## config.mk

```make
export PLATFORM = asap7
export DESIGN_NAME = proc_wait_timer_flat
export DESIGN_NICKNAME = d
export VERILOG_FILES = /design/src/rtl/proc_wait_timer_if.sv /design/src/rtl/proc_wait_timer.sv /design/src/flat_wrapper.sv
export SDC_FILE = /design/constraint.sdc
export NUM_CORES = 1
export LEC_CHECK = 0
export ABC_AREA = 1
export ABC_CLOCK_PERIOD_IN_PS = 550
export BUFFER_PORTS_ARGS = -buffer_cell BUFx4_ASAP7_75t_R
export CORE_MARGIN = 1.2
export CORE_UTILIZATION = 37
export CORNER = BC
export DETAILED_ROUTE_END_ITERATION = 8
export MAX_ROUTING_LAYER = M5
export SLEW_MARGIN = 10
export SYNTH_ARGS = -nofsm -noshare
export SYNTH_HDL_FRONTEND = slang
export SYNTH_SLANG_ARGS = --single-unit
```

## constraint.sdc

```tcl
# times in ps, capacitances in fF
create_clock -name clk -period 550 [get_ports clk]
set_input_delay 82.5 -clock clk [delete_from_list [all_inputs] [get_ports clk]]
set_output_delay 82.5 -clock clk [all_outputs]
set_load 1 [all_outputs]
```

## src/rtl/proc_wait_timer_if.sv

```systemverilog
// -----------------------------------------------------------------------------
// proc_wait_timer_if
//
// Bundles the command handshake, the per-channel time buses, the clock-gate
// controls and the status outputs of proc_wait_timer.
//
// Parameters
//   CH : number of channels (>= 2)
//   W  : time / counter width in bits
//
// Signals (direction seen from the timer, i.e. the slave modport)
//   cmd_valid  in   command request
//   cmd_ready  out  command accept; transfer on cmd_valid && cmd_ready
//   cmd_type   in   1=load rel, 2=load ext, 3=load reftime, 4=abort,
//                   5=periodic load (reload build only), others=no-op
//   cmd_ch     in   target channel; values >= CH are an accepted no-op
//   rel_time   in   per-channel relative time, channel i at [i*W +: W]
//   ext_time   in   per-channel external time, same packing
//   event_ref  in   per-channel event reference, sampled every cycle
//   ckg_force  in   forces the clock-gate enable high
//   ckg_ind    in   indication captured under the gate enable
//   busy       out  per-channel counting flag
//   expire     out  per-channel one-cycle expiry pulse
//   ckg_en     out  registered clock-gate enable
//   ckg_ind_1d out  gated capture of ckg_ind
// -----------------------------------------------------------------------------
interface proc_wait_timer_if #(
  parameter int CH = 2,
  parameter int W  = 8
);
  localparam int CHW = (CH > 1) ? $clog2(CH) : 1;

  logic            cmd_valid;
  logic            cmd_ready;
  logic [4:0]      cmd_type;
  logic [CHW-1:0]  cmd_ch;
  logic [CH*W-1:0] rel_time;
  logic [CH*W-1:0] ext_time;
  logic [CH*W-1:0] event_ref;
  logic            ckg_force;
  logic            ckg_ind;
  logic [CH-1:0]   busy;
  logic [CH-1:0]   expire;
  logic            ckg_en;
  logic            ckg_ind_1d;

  // Command / time source side.
  modport master (
    output cmd_valid, cmd_type, cmd_ch, rel_time, ext_time, event_ref,
           ckg_force, ckg_ind,
    input  cmd_ready, busy, expire, ckg_en, ckg_ind_1d
  );

  // Timer side.
  modport slave (
    input  cmd_valid, cmd_type, cmd_ch, rel_time, ext_time, event_ref,
           ckg_force, ckg_ind,
    output cmd_ready, busy, expire, ckg_en, ckg_ind_1d
  );
endinterface

```

## src/rtl/proc_wait_timer.sv

```systemverilog
// -----------------------------------------------------------------------------
// proc_wait_timer
//
// Multi-channel wait-time engine. Each channel owns a W-bit down-counter that
// is loaded on command from a relative time, an external time, or a one-cycle
// old copy of the event reference. When a counter runs out the channel pulses
// its expire flag for one cycle. A registered clock-gate enable (any channel
// busy next cycle, or forced) qualifies a downstream indication flop; no
// derived clock is produced.
//
// Build option
//   PROC_WAIT_RELOAD_EN : when defined, cmd_type 5 performs a periodic load.
//                         The channel reloads its counter on every expiry and
//                         keeps counting until aborted. When undefined,
//                         cmd_type 5 is a no-op and the reload/periodic
//                         registers are not built.
//
// Ports
//   clk : clock, rising edge
//   rst : asynchronous, active-low reset
//   bus : proc_wait_timer_if.slave (command handshake, time buses,
//         clock-gate controls, busy/expire/ckg status)
// -----------------------------------------------------------------------------
module proc_wait_timer #(
  parameter int CH = 2,
  parameter int W  = 8
) (
  input  logic             clk,
  input  logic             rst,
  proc_wait_timer_if.slave bus
);

  typedef enum logic [4:0] {
    CMD_LOAD_REL = 5'd1,
    CMD_LOAD_EXT = 5'd2,
    CMD_LOAD_REF = 5'd3,
    CMD_ABORT    = 5'd4,
    CMD_LOAD_PER = 5'd5
  } cmd_e;

  typedef enum logic {
    ST_IDLE  = 1'b0,
    ST_COUNT = 1'b1
  } state_e;

  // ---------------------------------------------------------------------------
  // State
  // ---------------------------------------------------------------------------
  state_e        state_q   [CH];
  state_e        state_d   [CH];
  logic [W-1:0]  cnt_q     [CH];
  logic [W-1:0]  cnt_d     [CH];
  logic [W-1:0]  reftime_q [CH];
  logic [CH-1:0] expire_q;
  logic [CH-1:0] expire_d;
  logic          ckg_en_q;
  logic          ckg_en_d;
  logic          ckg_ind_1d_q;

`ifdef PROC_WAIT_RELOAD_EN
  logic [W-1:0]  reload_q  [CH];
  logic [W-1:0]  reload_d  [CH];
  logic [CH-1:0] periodic_q;
  logic [CH-1:0] periodic_d;
`endif

  logic [CH-1:0] busy_q;
  logic [CH-1:0] busy_d;

  // ---------------------------------------------------------------------------
  // Command decode
  // ---------------------------------------------------------------------------
  logic          ch_valid;   // cmd_ch names an existing channel
  logic          sel_busy;   // the addressed channel is counting
  logic          is_abort;
  logic          is_load;
  logic          cmd_ready;
  logic          cmd_fire;
  logic [CH-1:0] hit;        // accepted command addresses channel i
  logic [W-1:0]  load_val [CH];

  always_comb begin
    // NOTE: every signal assigned in a combinational block gets a default
    // first, so no path leaves it unassigned and no latch is inferred.
    ch_valid = 1'b0;
    sel_busy = 1'b0;
    for (int i = 0; i < CH; i++) begin
      if (int'(bus.cmd_ch) == i) begin
        ch_valid = 1'b1;
        sel_busy = (state_q[i] == ST_COUNT);
      end
    end
  end

  assign is_abort = (bus.cmd_type == CMD_ABORT);

`ifdef PROC_WAIT_RELOAD_EN
  assign is_load = (bus.cmd_type == CMD_LOAD_REL) ||
                   (bus.cmd_type == CMD_LOAD_EXT) ||
                   (bus.cmd_type == CMD_LOAD_REF) ||
                   (bus.cmd_type == CMD_LOAD_PER);
`else
  assign is_load = (bus.cmd_type == CMD_LOAD_REL) ||
                   (bus.cmd_type == CMD_LOAD_EXT) ||
                   (bus.cmd_type == CMD_LOAD_REF);
`endif

  // Loads stall on a counting channel; aborts and out-of-range channels never
  // stall. A periodic channel stays counting, so it also refuses loads.
  assign cmd_ready = !sel_busy || is_abort || !ch_valid;
  assign cmd_fire  = bus.cmd_valid && cmd_ready;

  always_comb begin
    for (int i = 0; i < CH; i++) begin
      hit[i] = cmd_fire && (int'(bus.cmd_ch) == i);
    end
  end

  // Load value per channel. Reftime is the registered event reference, so a
  // reftime load sees the value event_ref had one cycle earlier. Type 5 uses
  // the relative time like type 1.
  always_comb begin
    for (int i = 0; i < CH; i++) begin
      case (bus.cmd_type)
        CMD_LOAD_EXT: load_val[i] = bus.ext_time[i*W +: W];
        CMD_LOAD_REF: load_val[i] = reftime_q[i];
        default:      load_val[i] = bus.rel_time[i*W +: W];
      endcase
    end
  end

  // ---------------------------------------------------------------------------
  // Per-channel next state
  // ---------------------------------------------------------------------------
  always_comb begin
    for (int i = 0; i < CH; i++) begin
      state_d[i]  = state_q[i];
      cnt_d[i]    = cnt_q[i];
      expire_d[i] = 1'b0;
`ifdef PROC_WAIT_RELOAD_EN
      reload_d[i]   = reload_q[i];
      periodic_d[i] = periodic_q[i];
`endif

      if (hit[i] && is_abort) begin
        // Abort takes priority over a final count landing on the same edge,
        // so the expire pulse is suppressed.
        state_d[i] = ST_IDLE;
        cnt_d[i]   = '0;
`ifdef PROC_WAIT_RELOAD_EN
        periodic_d[i] = 1'b0;
`endif
      end else if (hit[i] && is_load) begin
        // Only reachable from IDLE: cmd_ready holds loads off a busy channel.
        if (load_val[i] == '0) begin
          // Zero wait: stay idle and report expiry straight away.
          state_d[i]  = ST_IDLE;
          cnt_d[i]    = '0;
          expire_d[i] = 1'b1;
        end else begin
          state_d[i] = ST_COUNT;
          cnt_d[i]   = load_val[i];
        end
`ifdef PROC_WAIT_RELOAD_EN
        // A periodic load of 0 degenerates to a one-shot, so no flag.
        reload_d[i]   = load_val[i];
        periodic_d[i] = (bus.cmd_type == CMD_LOAD_PER) && (load_val[i] != '0);
`endif
      end else if (state_q[i] == ST_COUNT) begin
        // The <= guard keeps the counter from ever wrapping below zero.
        if (cnt_q[i] <= W'(1)) begin
          expire_d[i] = 1'b1;
`ifdef PROC_WAIT_RELOAD_EN
          if (periodic_q[i]) begin
            cnt_d[i] = reload_q[i];
          end else begin
            state_d[i] = ST_IDLE;
            cnt_d[i]   = '0;
          end
`else
          state_d[i] = ST_IDLE;
          cnt_d[i]   = '0;
`endif
        end else begin
          cnt_d[i] = cnt_q[i] - W'(1);
        end
      end
    end
  end

  always_comb begin
    for (int i = 0; i < CH; i++) begin
      busy_q[i] = (state_q[i] == ST_COUNT);
      busy_d[i] = (state_d[i] == ST_COUNT);
    end
  end

  // Gate enable looks one cycle ahead so it is already high in the first
  // busy cycle.
  assign ckg_en_d = (|busy_d) || bus.ckg_force;

  // ---------------------------------------------------------------------------
  // Registers
  // ---------------------------------------------------------------------------
  always_ff @(posedge clk or negedge rst) begin
    if (!rst) begin
      // NOTE: these per-channel arrays are a few flops each, not RAM, so they
      // are reset like any other register; a reset mid-count must leave every
      // counter and reference at zero.
      for (int i = 0; i < CH; i++) begin
        state_q[i]   <= ST_IDLE;
        cnt_q[i]     <= '0;
        reftime_q[i] <= '0;
`ifdef PROC_WAIT_RELOAD_EN
        reload_q[i]  <= '0;
`endif
      end
`ifdef PROC_WAIT_RELOAD_EN
      periodic_q   <= '0;
`endif
      expire_q     <= '0;
      ckg_en_q     <= 1'b0;
      ckg_ind_1d_q <= 1'b0;
    end else begin
      // NOTE: sequential state uses non-blocking assignments so every flop
      // samples the pre-edge values regardless of statement order.
      for (int i = 0; i < CH; i++) begin
        state_q[i]   <= state_d[i];
        cnt_q[i]     <= cnt_d[i];
        reftime_q[i] <= bus.event_ref[i*W +: W];
`ifdef PROC_WAIT_RELOAD_EN
        reload_q[i]  <= reload_d[i];
`endif
      end
`ifdef PROC_WAIT_RELOAD_EN
      periodic_q <= periodic_d;
`endif
      expire_q <= expire_d;
      ckg_en_q <= ckg_en_d;
      // Enable-qualified capture: the indication flop only updates while
      // the current gate enable is high.
      if (ckg_en_q) begin
        ckg_ind_1d_q <= bus.ckg_ind;
      end
    end
  end

  // ---------------------------------------------------------------------------
  // Outputs
  // ---------------------------------------------------------------------------
  assign bus.cmd_ready  = cmd_ready;
  assign bus.busy       = busy_q;
  assign bus.expire     = expire_q;
  assign bus.ckg_en     = ckg_en_q;
  assign bus.ckg_ind_1d = ckg_ind_1d_q;

endmodule

```

## src/flat_wrapper.sv

```systemverilog
// flat-port wrapper written by rule: the top's interface ports become plain ports
module proc_wait_timer_flat 
#(
  parameter int CH = 2,
  parameter int W  = 8
)
  (clk, rst, bus_cmd_valid, bus_cmd_type, bus_cmd_ch, bus_rel_time, bus_ext_time, bus_event_ref, bus_ckg_force, bus_ckg_ind, bus_cmd_ready, bus_busy, bus_expire, bus_ckg_en, bus_ckg_ind_1d);
  proc_wait_timer_if #(.CH(CH), .W(W)) bus_i ();
  input  logic clk;
  input  logic rst;
  input wire logic [$bits(bus_i.cmd_valid)-1:0] bus_cmd_valid;
  input wire logic [$bits(bus_i.cmd_type)-1:0] bus_cmd_type;
  input wire logic [$bits(bus_i.cmd_ch)-1:0] bus_cmd_ch;
  input wire logic [$bits(bus_i.rel_time)-1:0] bus_rel_time;
  input wire logic [$bits(bus_i.ext_time)-1:0] bus_ext_time;
  input wire logic [$bits(bus_i.event_ref)-1:0] bus_event_ref;
  input wire logic [$bits(bus_i.ckg_force)-1:0] bus_ckg_force;
  input wire logic [$bits(bus_i.ckg_ind)-1:0] bus_ckg_ind;
  output wire logic [$bits(bus_i.cmd_ready)-1:0] bus_cmd_ready;
  output wire logic [$bits(bus_i.busy)-1:0] bus_busy;
  output wire logic [$bits(bus_i.expire)-1:0] bus_expire;
  output wire logic [$bits(bus_i.ckg_en)-1:0] bus_ckg_en;
  output wire logic [$bits(bus_i.ckg_ind_1d)-1:0] bus_ckg_ind_1d;
  assign bus_i.cmd_valid = bus_cmd_valid;
  assign bus_i.cmd_type = bus_cmd_type;
  assign bus_i.cmd_ch = bus_cmd_ch;
  assign bus_i.rel_time = bus_rel_time;
  assign bus_i.ext_time = bus_ext_time;
  assign bus_i.event_ref = bus_event_ref;
  assign bus_i.ckg_force = bus_ckg_force;
  assign bus_i.ckg_ind = bus_ckg_ind;
  assign bus_cmd_ready = bus_i.cmd_ready;
  assign bus_busy = bus_i.busy;
  assign bus_expire = bus_i.expire;
  assign bus_ckg_en = bus_i.ckg_en;
  assign bus_ckg_ind_1d = bus_i.ckg_ind_1d;
  proc_wait_timer #(.CH(CH), .W(W)) u_core (.clk(clk), .rst(rst), .bus(bus_i));
endmodule
```

# Yosys cells after proc, flatten, opt, wreduce, memory -nomap -nowiden
# Cells that the tools add are included.
# word_totals
regBits,38
latch_bits,0
ram_bits,0
rom_bits,0
input_bits,59
output_inout_bits,7
word_cells,68
memories,0
# classes
add_sub_neg,2
mul,0
div_mod_pow,0
magnitude_cmp,2
n_eq_ne,4
shifts,0
muxes,33
n_bitwise,1
reduce_logical,17
# op_table
operator,count
8-bit two-way mux,10
8-bit case mux with 2 select lines,2
1-bit two-way mux,21
"8-bit by 1-bit less-or-equal comparator with 1-bit output, second input constant",2
8-bit logical NOT,2
"8-bit by 1-bit subtractor with 8-bit output, second input constant",2
"5-bit by 2-bit equality test with 1-bit output, second input constant",2
1-bit logical AND,7
3-bit nonzero test,2
"5-bit by 1-bit equality test with 1-bit output, second input constant",1
"5-bit by 3-bit equality test with 1-bit output, second input constant",1
1-bit logical OR,4
2-bit OR reduction,1
1-bit logical NOT,1
1-bit inverter,1

# Longest topological paths before layout
# Gate-level depths: netlist (run 1).
# logic_depth
ltp_word,10
ltp_mapped,11
ltp_nobuf,11

# Worst setup path before layout (run 1)
# No wires, ideal clock.
# synth_path
path_type,input-to-reg
start,in bus_cmd_type[1]
end,reg u_core.cnt_q[11] (netlist bit)
setup_time_ps,15.0
t_arrival_ps,235.1
required_ps,535.0
slack_ps,299.9
stages,9
n_path_buf,2
path_cell_list,INVx3 -> BUFx12f -> AND4x2 -> OAI21x1 -> NOR3x2 -> INVx5 -> AO21x1 -> BUFx6f -> OAI21x1
# synth_via
elab_chain_len,7
word_cells_on_any_way,17
cone_classes,4 x eq/ne; 4 x mux; 9 x reduce/logical
# synth_lines
element,line_no,rtl
start: declaration,flat_wrapper.sv:12,input wire logic [$bits(bus_i.cmd_type)-1:0] bus_cmd_type;
branches (longest 7 deep; another with 8-bit case mux with 2 select lines),-,
end signal: indexed assignment,proc_wait_timer.sv:229,cnt_q[i] <= cnt_d[i];
end: declaration,proc_wait_timer.sv:51,logic [W-1:0] cnt_q [CH];
# Parallel ways; which one is timed is not known.
# A chain may end at the register's enable or synchronous reset.

# Worst setup path after layout (run 1)
# layout_path
start,in bus_cmd_type[2]
end,"reg u_core.ckg_en_q, in the netlist u_core.bus.ckg_en"
# layout_via
elab_chain_len,9
word_cells_on_any_way,26
cone_classes,4 x eq/ne; 8 x mux; 14 x reduce/logical
# layout_lines
element,line_no,rtl
branches (longest 7 deep; another with 8-bit case mux with 2 select lines),-,
2-bit OR reduction (*),proc_wait_timer.sv:200,assign ckg_en_d = (|busy_d) || bus.ckg_force;
1-bit logical OR (*),proc_wait_timer.sv:200,
net u_core.ckg_en_d,proc_wait_timer.sv:57,logic ckg_en_d;
end signal: assignment,proc_wait_timer.sv:239,ckg_en_q <= ckg_en_d;
end: declaration,proc_wait_timer.sv:56,logic ckg_en_q;
# Mark *: on every way through the listed nets, which the timed path passes.

==> results of run 1 <==
[metrics by stage]
stage	setup WS [ps]	util, %	cell area (µm²)
after floorplan	300	-	41.4
final	264	48.1	49.5
after global routing	254	48.1	49.5
after CTS	265	48.1	49.5
after global placement	228	47.6	49.0
after detailed placement	223	47.6	49.0
[path summary, 6_finish.rpt]
check                      cells after the start                             end                          from
max                                            9     u_core.bus.ckg_en$_DFF_PN0_               bus_cmd_type[2]
min                                            1     u_core.cnt_q[7]$_DFFE_PN0P_   u_core.cnt_q[7]$_DFFE_PN0P_
max reg2reg                                    7    u_core.cnt_q[10]$_DFFE_PN0P_  u_core.bus.busy[1]$_DFF_PN0_
min reg2reg                                    1     u_core.cnt_q[7]$_DFFE_PN0P_   u_core.cnt_q[7]$_DFFE_PN0P_
max in group asynchronous                      1     u_core.cnt_q[4]$_DFFE_PN0P_                           rst
min in group asynchronous                      1  u_core.reftime_q[15]$_DFF_PN0_                           rst
[layout by cell type (no fill, tap or decap), types with 3 or more instances in the layout]
master / Yosys / routed
BUFx4: 0 / 65
DFFASRHQNx1: 38 / 38
TIEHIx1: 1 / 38
INVx1: 35 / 35
OAI21x1: 28 / 28
AND3x1: 25 / 25
NAND2x1: 25 / 25
NAND3x1: 21 / 21
AO21x1: 20 / 20
NOR2x1: 16 / 16
AOI211x1: 11 / 11
AND2x2: 9 / 9
OR4x1: 7 / 7
BUFx2: 5 / 7
AOI21x1: 6 / 6
OAI22x1: 6 / 6
XNOR2x2: 6 / 6
NOR3x2: 3 / 3
OA21x2: 3 / 3
[worst reg2reg max path: cells and delay by family (launching register included)]
kind,cells,stage delay [ps]
AOI/OAI and AO/OA,4,92
buffers and inverters,2,42
DFF,1,54
and+or+nand+nor,1,36
[power breakdown]
part           internal, mW  switching (mW)
combinational         0.138           0.128
sequential            0.129          0.0338
clock                0.0169          0.0336
[layer usage]
metal  wire length [µm]  track usage, %  up-vias  share of wire (%)
M1                    -               -     1115                  -
M2                  333            14.1     1508                 43
M3                  339            10.8      152                 44
M4                   77            2.66       36                9.9
M5                   30            2.14        0                3.9
M6                    0               -        0                  0
M7                    0               -        -                  0
[sequential cells by signal (all words and copies together), names as in the netlist]
signal and flops:
u_core.reftime_q 16, u_core.bus.expire 2, u_core.bus.ckg_en 1, u_core.cnt_q 16, u_core.bus.busy 2, u_core.bus.ckg_ind_1d 1
[layout make-up]
| cell class | count | area (µm²) | area share, % |
|---|---|---|---|
| tap | 74 | 2.16 | 4.36 |
| timing repair buffer | 65 | 6.63 | 13.4 |
| clock buffer | 7 | 0.510 | 1.03 |
| inverter | 38 | 1.78 | 3.59 |
| tie | 38 | 1.66 | 3.35 |
| sequential | 38 | 14.4 | 29.1 |
| multi-input combinational | 195 | 22.4 | 45.2 |
[cells by family after synthesis]
group	Yosys count	synth area share (%)
buffers and inverters	49	7.44
and+or+nand+nor	113	30.9
DFF	38	36.2
other	1	0.110
AOI/OAI and AO/OA	75	22.5
xor gates and xnor gates	7	2.82
==> results.txt, run 1 <==
Post-Place Cells -> 448
Nets -> 440
Inserted Diodes -> 0
Number of global-route vias before repair -> 2746
Clock skew -> 3.48 ps
Max Cap Violations -> 0
Run status -> completed
H-tree depth -> 2
Io pins -> 66
Largest delay share family, worst path -> simple AND/OR/NAND/NOR gates
GRT Util Overall -> 7.82%
Final cycle utilization of the critical path -> 51.9%
Resized cells post-CTS -> 0
Clock Latency Late Sink -> 40 ps
Clock transition at path regs -> 25 ps
Syn Inst Count -> 283
Non-Filler Instances -> 455
Async S/R FF share, synth -> 100%
Register bit total from synthesis -> 38
Die area -> 163 µm²
Pwr Total -> 0.480 mW
Top-count cell post-synth -> DFFASRHQNx1
Reg2reg setup slack -> 314 ps
Port bufs -> 65
Fin. max-slew vios -> 0
Final TNS setup -> 0 ps
Syn-to-layout area delta -> 24.5%
Most frequent CP cell -> NAND2x1
Sequential area share after synthesis -> 36.2%
Max incr delay on CP -> 57 ps
Die Y-Extent -> 12.8 µm
Fraction of layout cells with a size suffix above 1 -> 26.5%
Hold Slack -> 41.0 ps
Mapped Area -> 39.8 µm²
Critical path startpoint category -> input port
Post-CTS Setup Inserts -> 0
Hold Fails Final Rpt -> 0
DR WL/cell -> 1.71 µm
Unrepaired setup endpoints after global routing -> false
CP max FO -> 30
CTS tree -> built
Synth warnings -> 1
Minimum clock period -> 286 ps
ANT nets after route -> 0
Crit-path cells -> BUFx4 -> NOR3x2 -> NAND2x1 -> AOI211x1 -> NAND2x1 -> NOR2x1 -> AOI21x1 -> OAI21x1 -> NAND2x1
Detailed Route Iter0 Violations -> 45
Crit. End Element -> flip-flop
Hold-fix buffers, CTS -> 0
Starting density of the core -> 38.6%
Core box area -> 103 µm²
Final WL -> 779 µm
Detail Placement HPWL -> 618 µm
Horiz. Die Dim -> 12.8 µm
Post-route DRC -> 0
Slew @ Worst Pin -> 110 ps
Area leader, netlist -> DFFASRHQNx1
CTS Sinks -> 38
Proportion of netlist area held by the largest area contributor -> 36.2%
Critical Path AT -> 311 ps
Root buf cell -> BUFx2
CTS max path bufs -> 2
Netlist cell types -> 31
GPL Wtd Cong -> 0.607
Mean Syn Cell Area -> 0.141 µm²
Worst rel slew slack -> 65.5%
Global-route wire length before repair -> 1270 µm
Slowest CP cell -> NAND2x1
Largest net degree at the start of global routing -> 39
Fill cell total of the finished layout -> 566
Via count -> 2811
Peak supply drop -> 2.17 mV
Ys flop type -> DFFASRHQNx1
WP data required -> 575 ps
Core Rows -> 37
Overflow after GRT -> 0
Fmax -> 3500 MHz
Min-Delay Path Class -> flip-flop to flip-flop
Num CTS Buffers -> 5
Crit Path Class -> input port to flip-flop
Bufs and invs on worst path -> 1
Setup violators final -> 0
Power density over the cells -> 9690 nW/µm²
Vias per cell -> 6.18
Number of iterations in the first detailed-routing pass -> 3
Area contributors post-synth -> DFFASRHQNx1 36%, NAND3x1 8.5%, OAI21x1 8.2%, AND3x1 5.5%, NAND2x1 5.5%
Leakage -> 24.7 nW
Synth cell count leaders -> 38 x DFFASRHQNx1, 35 x INVx1, 28 x OAI21x1
(Power assumes the default switching activity.)
==> run 2: changes to the inputs <==
--- a/config.mk
+++ b/config.mk
@@ -5,8 +5,8 @@
 export SDC_FILE = /design/constraint.sdc
 export NUM_CORES = 1
 export LEC_CHECK = 0
-export ABC_AREA = 1
-export ABC_CLOCK_PERIOD_IN_PS = 550
+export ABC_AREA = 0
+export ABC_CLOCK_PERIOD_IN_PS = 250
 export BUFFER_PORTS_ARGS = -buffer_cell BUFx4_ASAP7_75t_R
 export CORE_MARGIN = 1.2
 export CORE_UTILIZATION = 37
==> constraint.sdc (replaced) <==
# times in ps, capacitances in fF
create_clock -name clk -period 250 [get_ports clk]
set_input_delay 37.5 -clock clk [delete_from_list [all_inputs] [get_ports clk]]
set_output_delay 37.5 -clock clk [all_outputs]
set_load 1 [all_outputs]
==> run 2 against run 1 <==
Final area down 8.2%. Combinational power increased by 91%. Utilization rose by 4.0 points. Non-clock buffer count up 20. Critical path depth shrank 7. Die area decreased by 12%. Wire length decreased by 5.5%. Final cell count fell by 5.9%. Sequential share of layout area is 2.6 points higher. Sequential power increased by 130%. Synthesized cell count shrank 16%.
==> results.txt, run 2 <==
Run status -> completed
CTS max path bufs -> 2
Synth warnings -> 1
Mapped Area -> 33.8 µm²
Clock transition at path regs -> 26 ps
CTS tree -> built
Number of iterations in the first detailed-routing pass -> 4
Ys flop type -> DFFASRHQNx1
Io pins -> 66
Slowest CP cell -> DFFASRHQNx1
Non-Filler Instances -> 428
Core Rows -> 34
Port bufs -> 65
Peak supply drop -> 4.79 mV
Inserted Diodes -> 0
Final cycle utilization of the critical path -> 88.6%
Crit Path Class -> flip-flop to primary output
DR WL/cell -> 1.72 µm
Nets -> 418
Die area -> 143 µm²
Area leader, netlist -> DFFASRHQNx1
Crit. End Element -> primary output
Num CTS Buffers -> 5
Final WL -> 736 µm
CP max FO -> 10
Mean Syn Cell Area -> 0.142 µm²
Post-route DRC -> 0
Min-Delay Path Class -> input port to async pin
Crit-path cells -> INVx1 -> BUFx4
Sw frac -> 35.9%
Net switching power -> 0.361 mW
Sequential area share after synthesis -> 42.6%
Global-route wire length before repair -> 1210 µm
Detailed Route Iter0 Violations -> 120
Netlist cell types -> 37
M3 wire len -> 320 µm
Max Cap Violations -> 0
ANT nets after route -> 0
FF-to-FF path depth -> 6
Setup violators final -> 0
Slew @ Worst Pin -> 74.9 ps
Number of global-route vias before repair -> 2666
GPL Wtd Cong -> 0.625
Combinational power share -> 50.8%
Final core utilization -> 52.1%
Reg2reg setup slack -> 42 ps
H-tree depth -> 2
Critical path startpoint category -> flip-flop
Synth cell count leaders -> 44 x INVx1, 38 x DFFASRHQNx1, 13 x OA211x2
R2R Path End -> u_core.cnt_q[1]$_DFFE_PN0P_
Detail Placement HPWL -> 588 µm
Syn-to-layout area delta -> 34.3%
CTS Sinks -> 38
Starting density of the core -> 38.8%
Register bit total from synthesis -> 38
Final TNS setup -> 0 ps
Post-CTS Setup Inserts -> 0
Fmax -> 4510 MHz
Post-Place Cells -> 404
Critical Path AT -> 184 ps
Max incr delay on CP -> 74 ps
Worst rel slew slack -> 76.6%
Clock skew -> 2.26 ps
Root buf cell -> BUFx2
Syn Inst Count -> 238
Hold Fails Final Rpt -> 0
Async S/R FF share, synth -> 100%
Wire length on M2 -> 291 µm
Internal power -> 0.644 mW
WP data required -> 213 ps
M4 wire length -> 83 µm
Fraction of layout cells with a size suffix above 1 -> 42.8%
Fill cell total of the finished layout -> 476
Horiz. Die Dim -> 12.0 µm
Largest net degree at the start of global routing -> 39
Die Y-Extent -> 12.0 µm
Clock power share -> 12.7%
Core box area -> 87.2 µm²
Clock Latency Late Sink -> 39 ps
Via count -> 2639
Sequential share of power -> 36.5%
Area contributors post-synth -> DFFASRHQNx1 43%, INVx1 5.7%, OA211x2 4.5%, OA222x2 4.1%, AND3x1 3.1%
Resized cells post-CTS -> 0
Most frequent cells in the layout -> 65 x BUFx4, 44 x INVx1, 38 x DFFASRHQNx1, 38 x TIEHIx1, 21 x BUFx2
Vias per cell -> 6.17
Reg2reg start -> u_core.cnt_q[2]$_DFFE_PN0P_
GRT Util Overall -> 8.54%
Unrepaired setup endpoints after global routing -> false
Pwr Total -> 1.01 mW
Overflow after GRT -> 0
Top-count cell post-synth -> INVx1
Top flop regs -> u_core.cnt_q x16, u_core.reftime_q x16
Fin. max-slew vios -> 0
Proportion of netlist area held by the largest area contributor -> 42.6%
Most common cell after layout, fill and taps aside -> BUFx4
Power density over the cells -> 22100 nW/µm²
Minimum clock period -> 222 ps
Leakage -> 22.7 nW
## run 2: cell types whose count changed after synthesis, moves of 11 or more
| cell | previous run | this run |
|---|---|---|
| OR3x1 | 1 | 12 |
| NAND2x1 | 25 | 11 |
| NAND3x1 | 21 | 2 |
| AND3x1 | 25 | 12 |
| OA211x2 | 0 | 13 |
| AO21x1 | 20 | 8 |
| OAI21x1 | 28 | 5 |
## run 2: worst max-delay path, delay by kind of cell (launching register included)
family / cells / cell delay [ps]
buffers and inverters: 2 / 69
DFF: 1 / 74
## run 2: worst max path at each step
stage / startpoint / to / slack [ps] / cells past startpoint
after global placement: bus_cmd_type[2] / u_core.bus.ckg_en$_DFF_PN0_ / 19 / 8
after CTS: u_core.bus.busy[1]$_DFF_PN0_ / bus_busy[1] / 28 / 2
after global routing: u_core.bus.busy[1]$_DFF_PN0_ / bus_busy[1] / 21 / 2
after floorplan: bus_cmd_type[2] / u_core.bus.ckg_en$_DFF_PN0_ / 46 / 8
after detailed placement: bus_cmd_type[2] / u_core.bus.ckg_en$_DFF_PN0_ / 16 / 9
final: u_core.bus.busy[1]$_DFF_PN0_ / bus_busy[1] / 28 / 2
## run 2: kinds of logic after synthesis
logic type / share of synthesized area [%]
buffers and inverters: 8.27
other: 0.129
AOI/OAI and AO/OA: 23.1
xor gates and xnor gates: 2.37
DFF: 42.6
and+or+nand+nor: 23.6
## run 2: what timing repair did
item	CTS	global route
hold endpoints to repair	16	0
endpoints found under the setup margin	0	0
hold buffers	16	0
## run 2: final cells by class
type                    instances  area (µm²)  share of cell area [%]
clock inverters                 2       0.146                   0.321
inverters                      45        1.98                    4.36
well taps                      68        1.98                    4.36
flip-flops and latches         38        14.4                    31.7
tie cells                      38        1.66                    3.66
multi-input cells             146        16.6                    36.5
clock buffers                   6       0.539                    1.19
repair buffers                 85        8.15                    17.9
## run 2: metal layers
layer,part of all wire [%],track usage (%)
M7,0,-
M6,0,-
M5,5.4,2.45
M4,11,2.95
M3,43,12.0
M2,40,15.0
## run 2: power by group through the flow
stage          clock, mW  sequential, mW  combinational, mW
4_1_cts            0.132           0.366              0.511
3_3_place_gp           0           0.372              0.504
3_5_place_dp           0           0.373              0.503
5_1_grt            0.140           0.372              0.535
2_1_floorplan          0           0.345              0.435
6_report           0.128           0.367              0.511
## run 2: through the flow
step | instance area [µm²] | hold slack [ps] | setup WS [ps]
after floorplan | 35.5 | 20.6 | 45.5
after CTS | 45.5 | 6.73 | 28.1
after detailed placement | 43.6 | 43.8 | 16.3
after global routing | 45.5 | 4.08 | 21.4
final | 45.5 | 4.88 | 28.5
after global placement | 43.6 | 43.8 | 19.1
==> run 3: changes to the inputs <==
--- a/config.mk
+++ b/config.mk
@@ -6,14 +6,15 @@
 export NUM_CORES = 1
 export LEC_CHECK = 0
 export ABC_AREA = 0
-export ABC_CLOCK_PERIOD_IN_PS = 250
+export ABC_CLOCK_PERIOD_IN_PS = 270
 export BUFFER_PORTS_ARGS = -buffer_cell BUFx4_ASAP7_75t_R
 export CORE_MARGIN = 1.2
 export CORE_UTILIZATION = 37
 export CORNER = BC
 export DETAILED_ROUTE_END_ITERATION = 8
 export MAX_ROUTING_LAYER = M5
-export SLEW_MARGIN = 10
+export SKIP_LAST_GASP = 1
+export SLEW_MARGIN = 20
 export SYNTH_ARGS = -nofsm -noshare
 export SYNTH_HDL_FRONTEND = slang
 export SYNTH_SLANG_ARGS = --single-unit
==> constraint.sdc (replaced) <==
# times in ps, capacitances in fF
create_clock -name clk -period 270 [get_ports clk]
set_input_delay 40.5 -clock clk [delete_from_list [all_inputs] [get_ports clk]]
set_output_delay 40.5 -clock clk [all_outputs]
set_load 1 [all_outputs]
==> run 3 against run 2 <==
Sequential share of layout area up 0.59 points. Hold slack got worse by 1.9 ps. Worst setup slack gained 18 ps. Clock-buffer cell count is 2 higher. Largest power group unchanged. Critical path type unchanged.
==> results.txt, run 3 (synthesized netlist as in run 2, its figures left out) <==
CP max FO -> 10
GPL Wtd Cong -> 0.640
Detailed Route Iter0 Violations -> 125
Clock transition at path regs -> 27 ps
Starting density of the core -> 38.8%
Core box area -> 87.2 µm²
Clock Latency Late Sink -> 39 ps
Unrepaired setup endpoints after global routing -> false
Die Y-Extent -> 12.0 µm
Crit Path Class -> flip-flop to primary output
Run status -> completed
CTS max path bufs -> 2
Setup violators final -> 0
GRT Util Overall -> 8.38%
Non-Filler Instances -> 415
Leakage -> 22.2 nW
Hold Fails Final Rpt -> 0
Number of global-route vias before repair -> 2451
Post-Place Cells -> 401
Min-Delay Path Class -> input port to flip-flop
Num CTS Buffers -> 5
Core Rows -> 34
Critical path startpoint category -> flip-flop
Internal power -> 0.616 mW
WP data required -> 230 ps
Sequential share of power -> 36.4%
Port bufs -> 65
Via count -> 2588
Critical Path AT -> 183 ps
Peak supply drop -> 4.61 mV
Fraction of layout cells with a size suffix above 1 -> 40.6%
Clock skew -> 4.15 ps
Post-route DRC -> 0
Top flop regs -> u_core.cnt_q x16, u_core.reftime_q x16
CTS Sinks -> 38
H-tree depth -> 2
Finished Cell Area -> 44.6 µm²
Sw frac -> 34.8%
Clock power share -> 15.0%
DP Area -> 43.3 µm²
Post-CTS Setup Inserts -> 0
Root buf cell -> BUFx2
Final TNS setup -> 0 ps
Fmax -> 4470 MHz
Overflow after GRT -> 0
Inserted Diodes -> 0
Power density over the cells -> 21200 nW/µm²
Crit. End Element -> primary output
Final WL -> 733 µm
ANT nets after route -> 0
Max Cap Violations -> 0
Die area -> 143 µm²
FF-to-FF path depth -> 7
Pwr Total -> 0.945 mW
Most common cell after layout, fill and taps aside -> BUFx4
Detail Placement HPWL -> 575 µm
Combinational power share -> 48.6%
DR WL/cell -> 1.77 µm
CTS tree -> built
Most frequent cells in the layout -> 65 x BUFx4, 44 x INVx1, 38 x DFFASRHQNx1, 38 x TIEHIx1, 13 x OA211x2
Largest net degree at the start of global routing -> 39
Nets -> 405
Global-route wire length before repair -> 1170 µm
Fin. max-slew vios -> 0
Number of iterations in the first detailed-routing pass -> 5
Worst rel slew slack -> 74.5%
Horiz. Die Dim -> 12.0 µm
Vias per cell -> 6.24
Syn-to-layout area delta -> 31.9%
Final cycle utilization of the critical path -> 82.9%
Io pins -> 66
Slew @ Worst Pin -> 81.5 ps
Net switching power -> 0.329 mW
Resized cells post-CTS -> 0
Minimum clock period -> 224 ps
Hold-critical path depth -> 1
Reg2reg setup slack -> 56 ps
-- run 3: timing repair --
| action | CTS | global route |
|---|---|---|
| setup endpoints to repair | 0 | 0 |
| endpoints found under the hold margin | 0 | 6 |
| hold buffers | 0 | 6 |
-- run 3: layer usage --
layer  part of all wire (%)  wire length (µm)  vias up  global-route usage, %
M4                      9.8                72       32                   2.46
M5                      5.2                38        0                   2.25
M2                       41               303     1375                   15.1
M7                        0                 0        -                      -
M6                        0                 0        0                      -
M3                       43               318      152                   11.8
M1                        -                 -     1029                      -
-- run 3: path summary, 6_finish.rpt --
check / start / end
min in group asynchronous: rst / u_core.reftime_q[14]$_DFF_PN0_
setup reg to reg: u_core.cnt_q[1]$_DFFE_PN0P_ / u_core.cnt_q[0]$_DFFE_PN0P_
hold reg to reg: u_core.cnt_q[15]$_DFFE_PN0P_ / u_core.cnt_q[15]$_DFFE_PN0P_
setup / recovery: u_core.bus.busy[1]$_DFF_PN0_ / bus_busy[1]
max in group asynchronous: rst / u_core.cnt_q[7]$_DFFE_PN0P_
hold / removal: bus_event_ref[3] / u_core.reftime_q[11]$_DFF_PN0_
-- run 3: power groups by stage --
stage / sequential [mW] / clock, mW / combinational [mW]
5_1_grt: 0.350 / 0.151 / 0.480
3_3_place_gp: 0.349 / 0 / 0.456
6_report: 0.344 / 0.142 / 0.459
4_1_cts: 0.344 / 0.144 / 0.458
2_1_floorplan: 0.319 / 0 / 0.403
3_5_place_dp: 0.350 / 0 / 0.455
-- run 3: metrics by stage --
stage,hold WS [ps],utilization [%],worst slack [ps]
floorplan,23.6,-,62.5
global placement,46.7,49.7,30.5
detailed placement,46.8,49.7,27.6
CTS,1.85,50.7,46.1
global route,0.0307,51.2,39.0
finish,2.96,51.2,46.2
-- run 3: final cells by class --
| type | count | area (µm²) |
|---|---|---|
| Multi-Input combinational cell | 146 | 16.6 |
| Timing Repair Buffer | 72 | 7.16 |
| Sequential cell | 38 | 14.4 |
| Clock buffer | 8 | 0.846 |
| Tie cell | 38 | 1.66 |
| Inverter | 45 | 1.98 |
| Tap cell | 68 | 1.98 |
| Fill cell | 490 | 42.6 |
-- run 3: critical path: stages, from the launching register on --
cell         delay [ps]
DFFASRHQNx1          74
INVx1                39
BUFx4                28
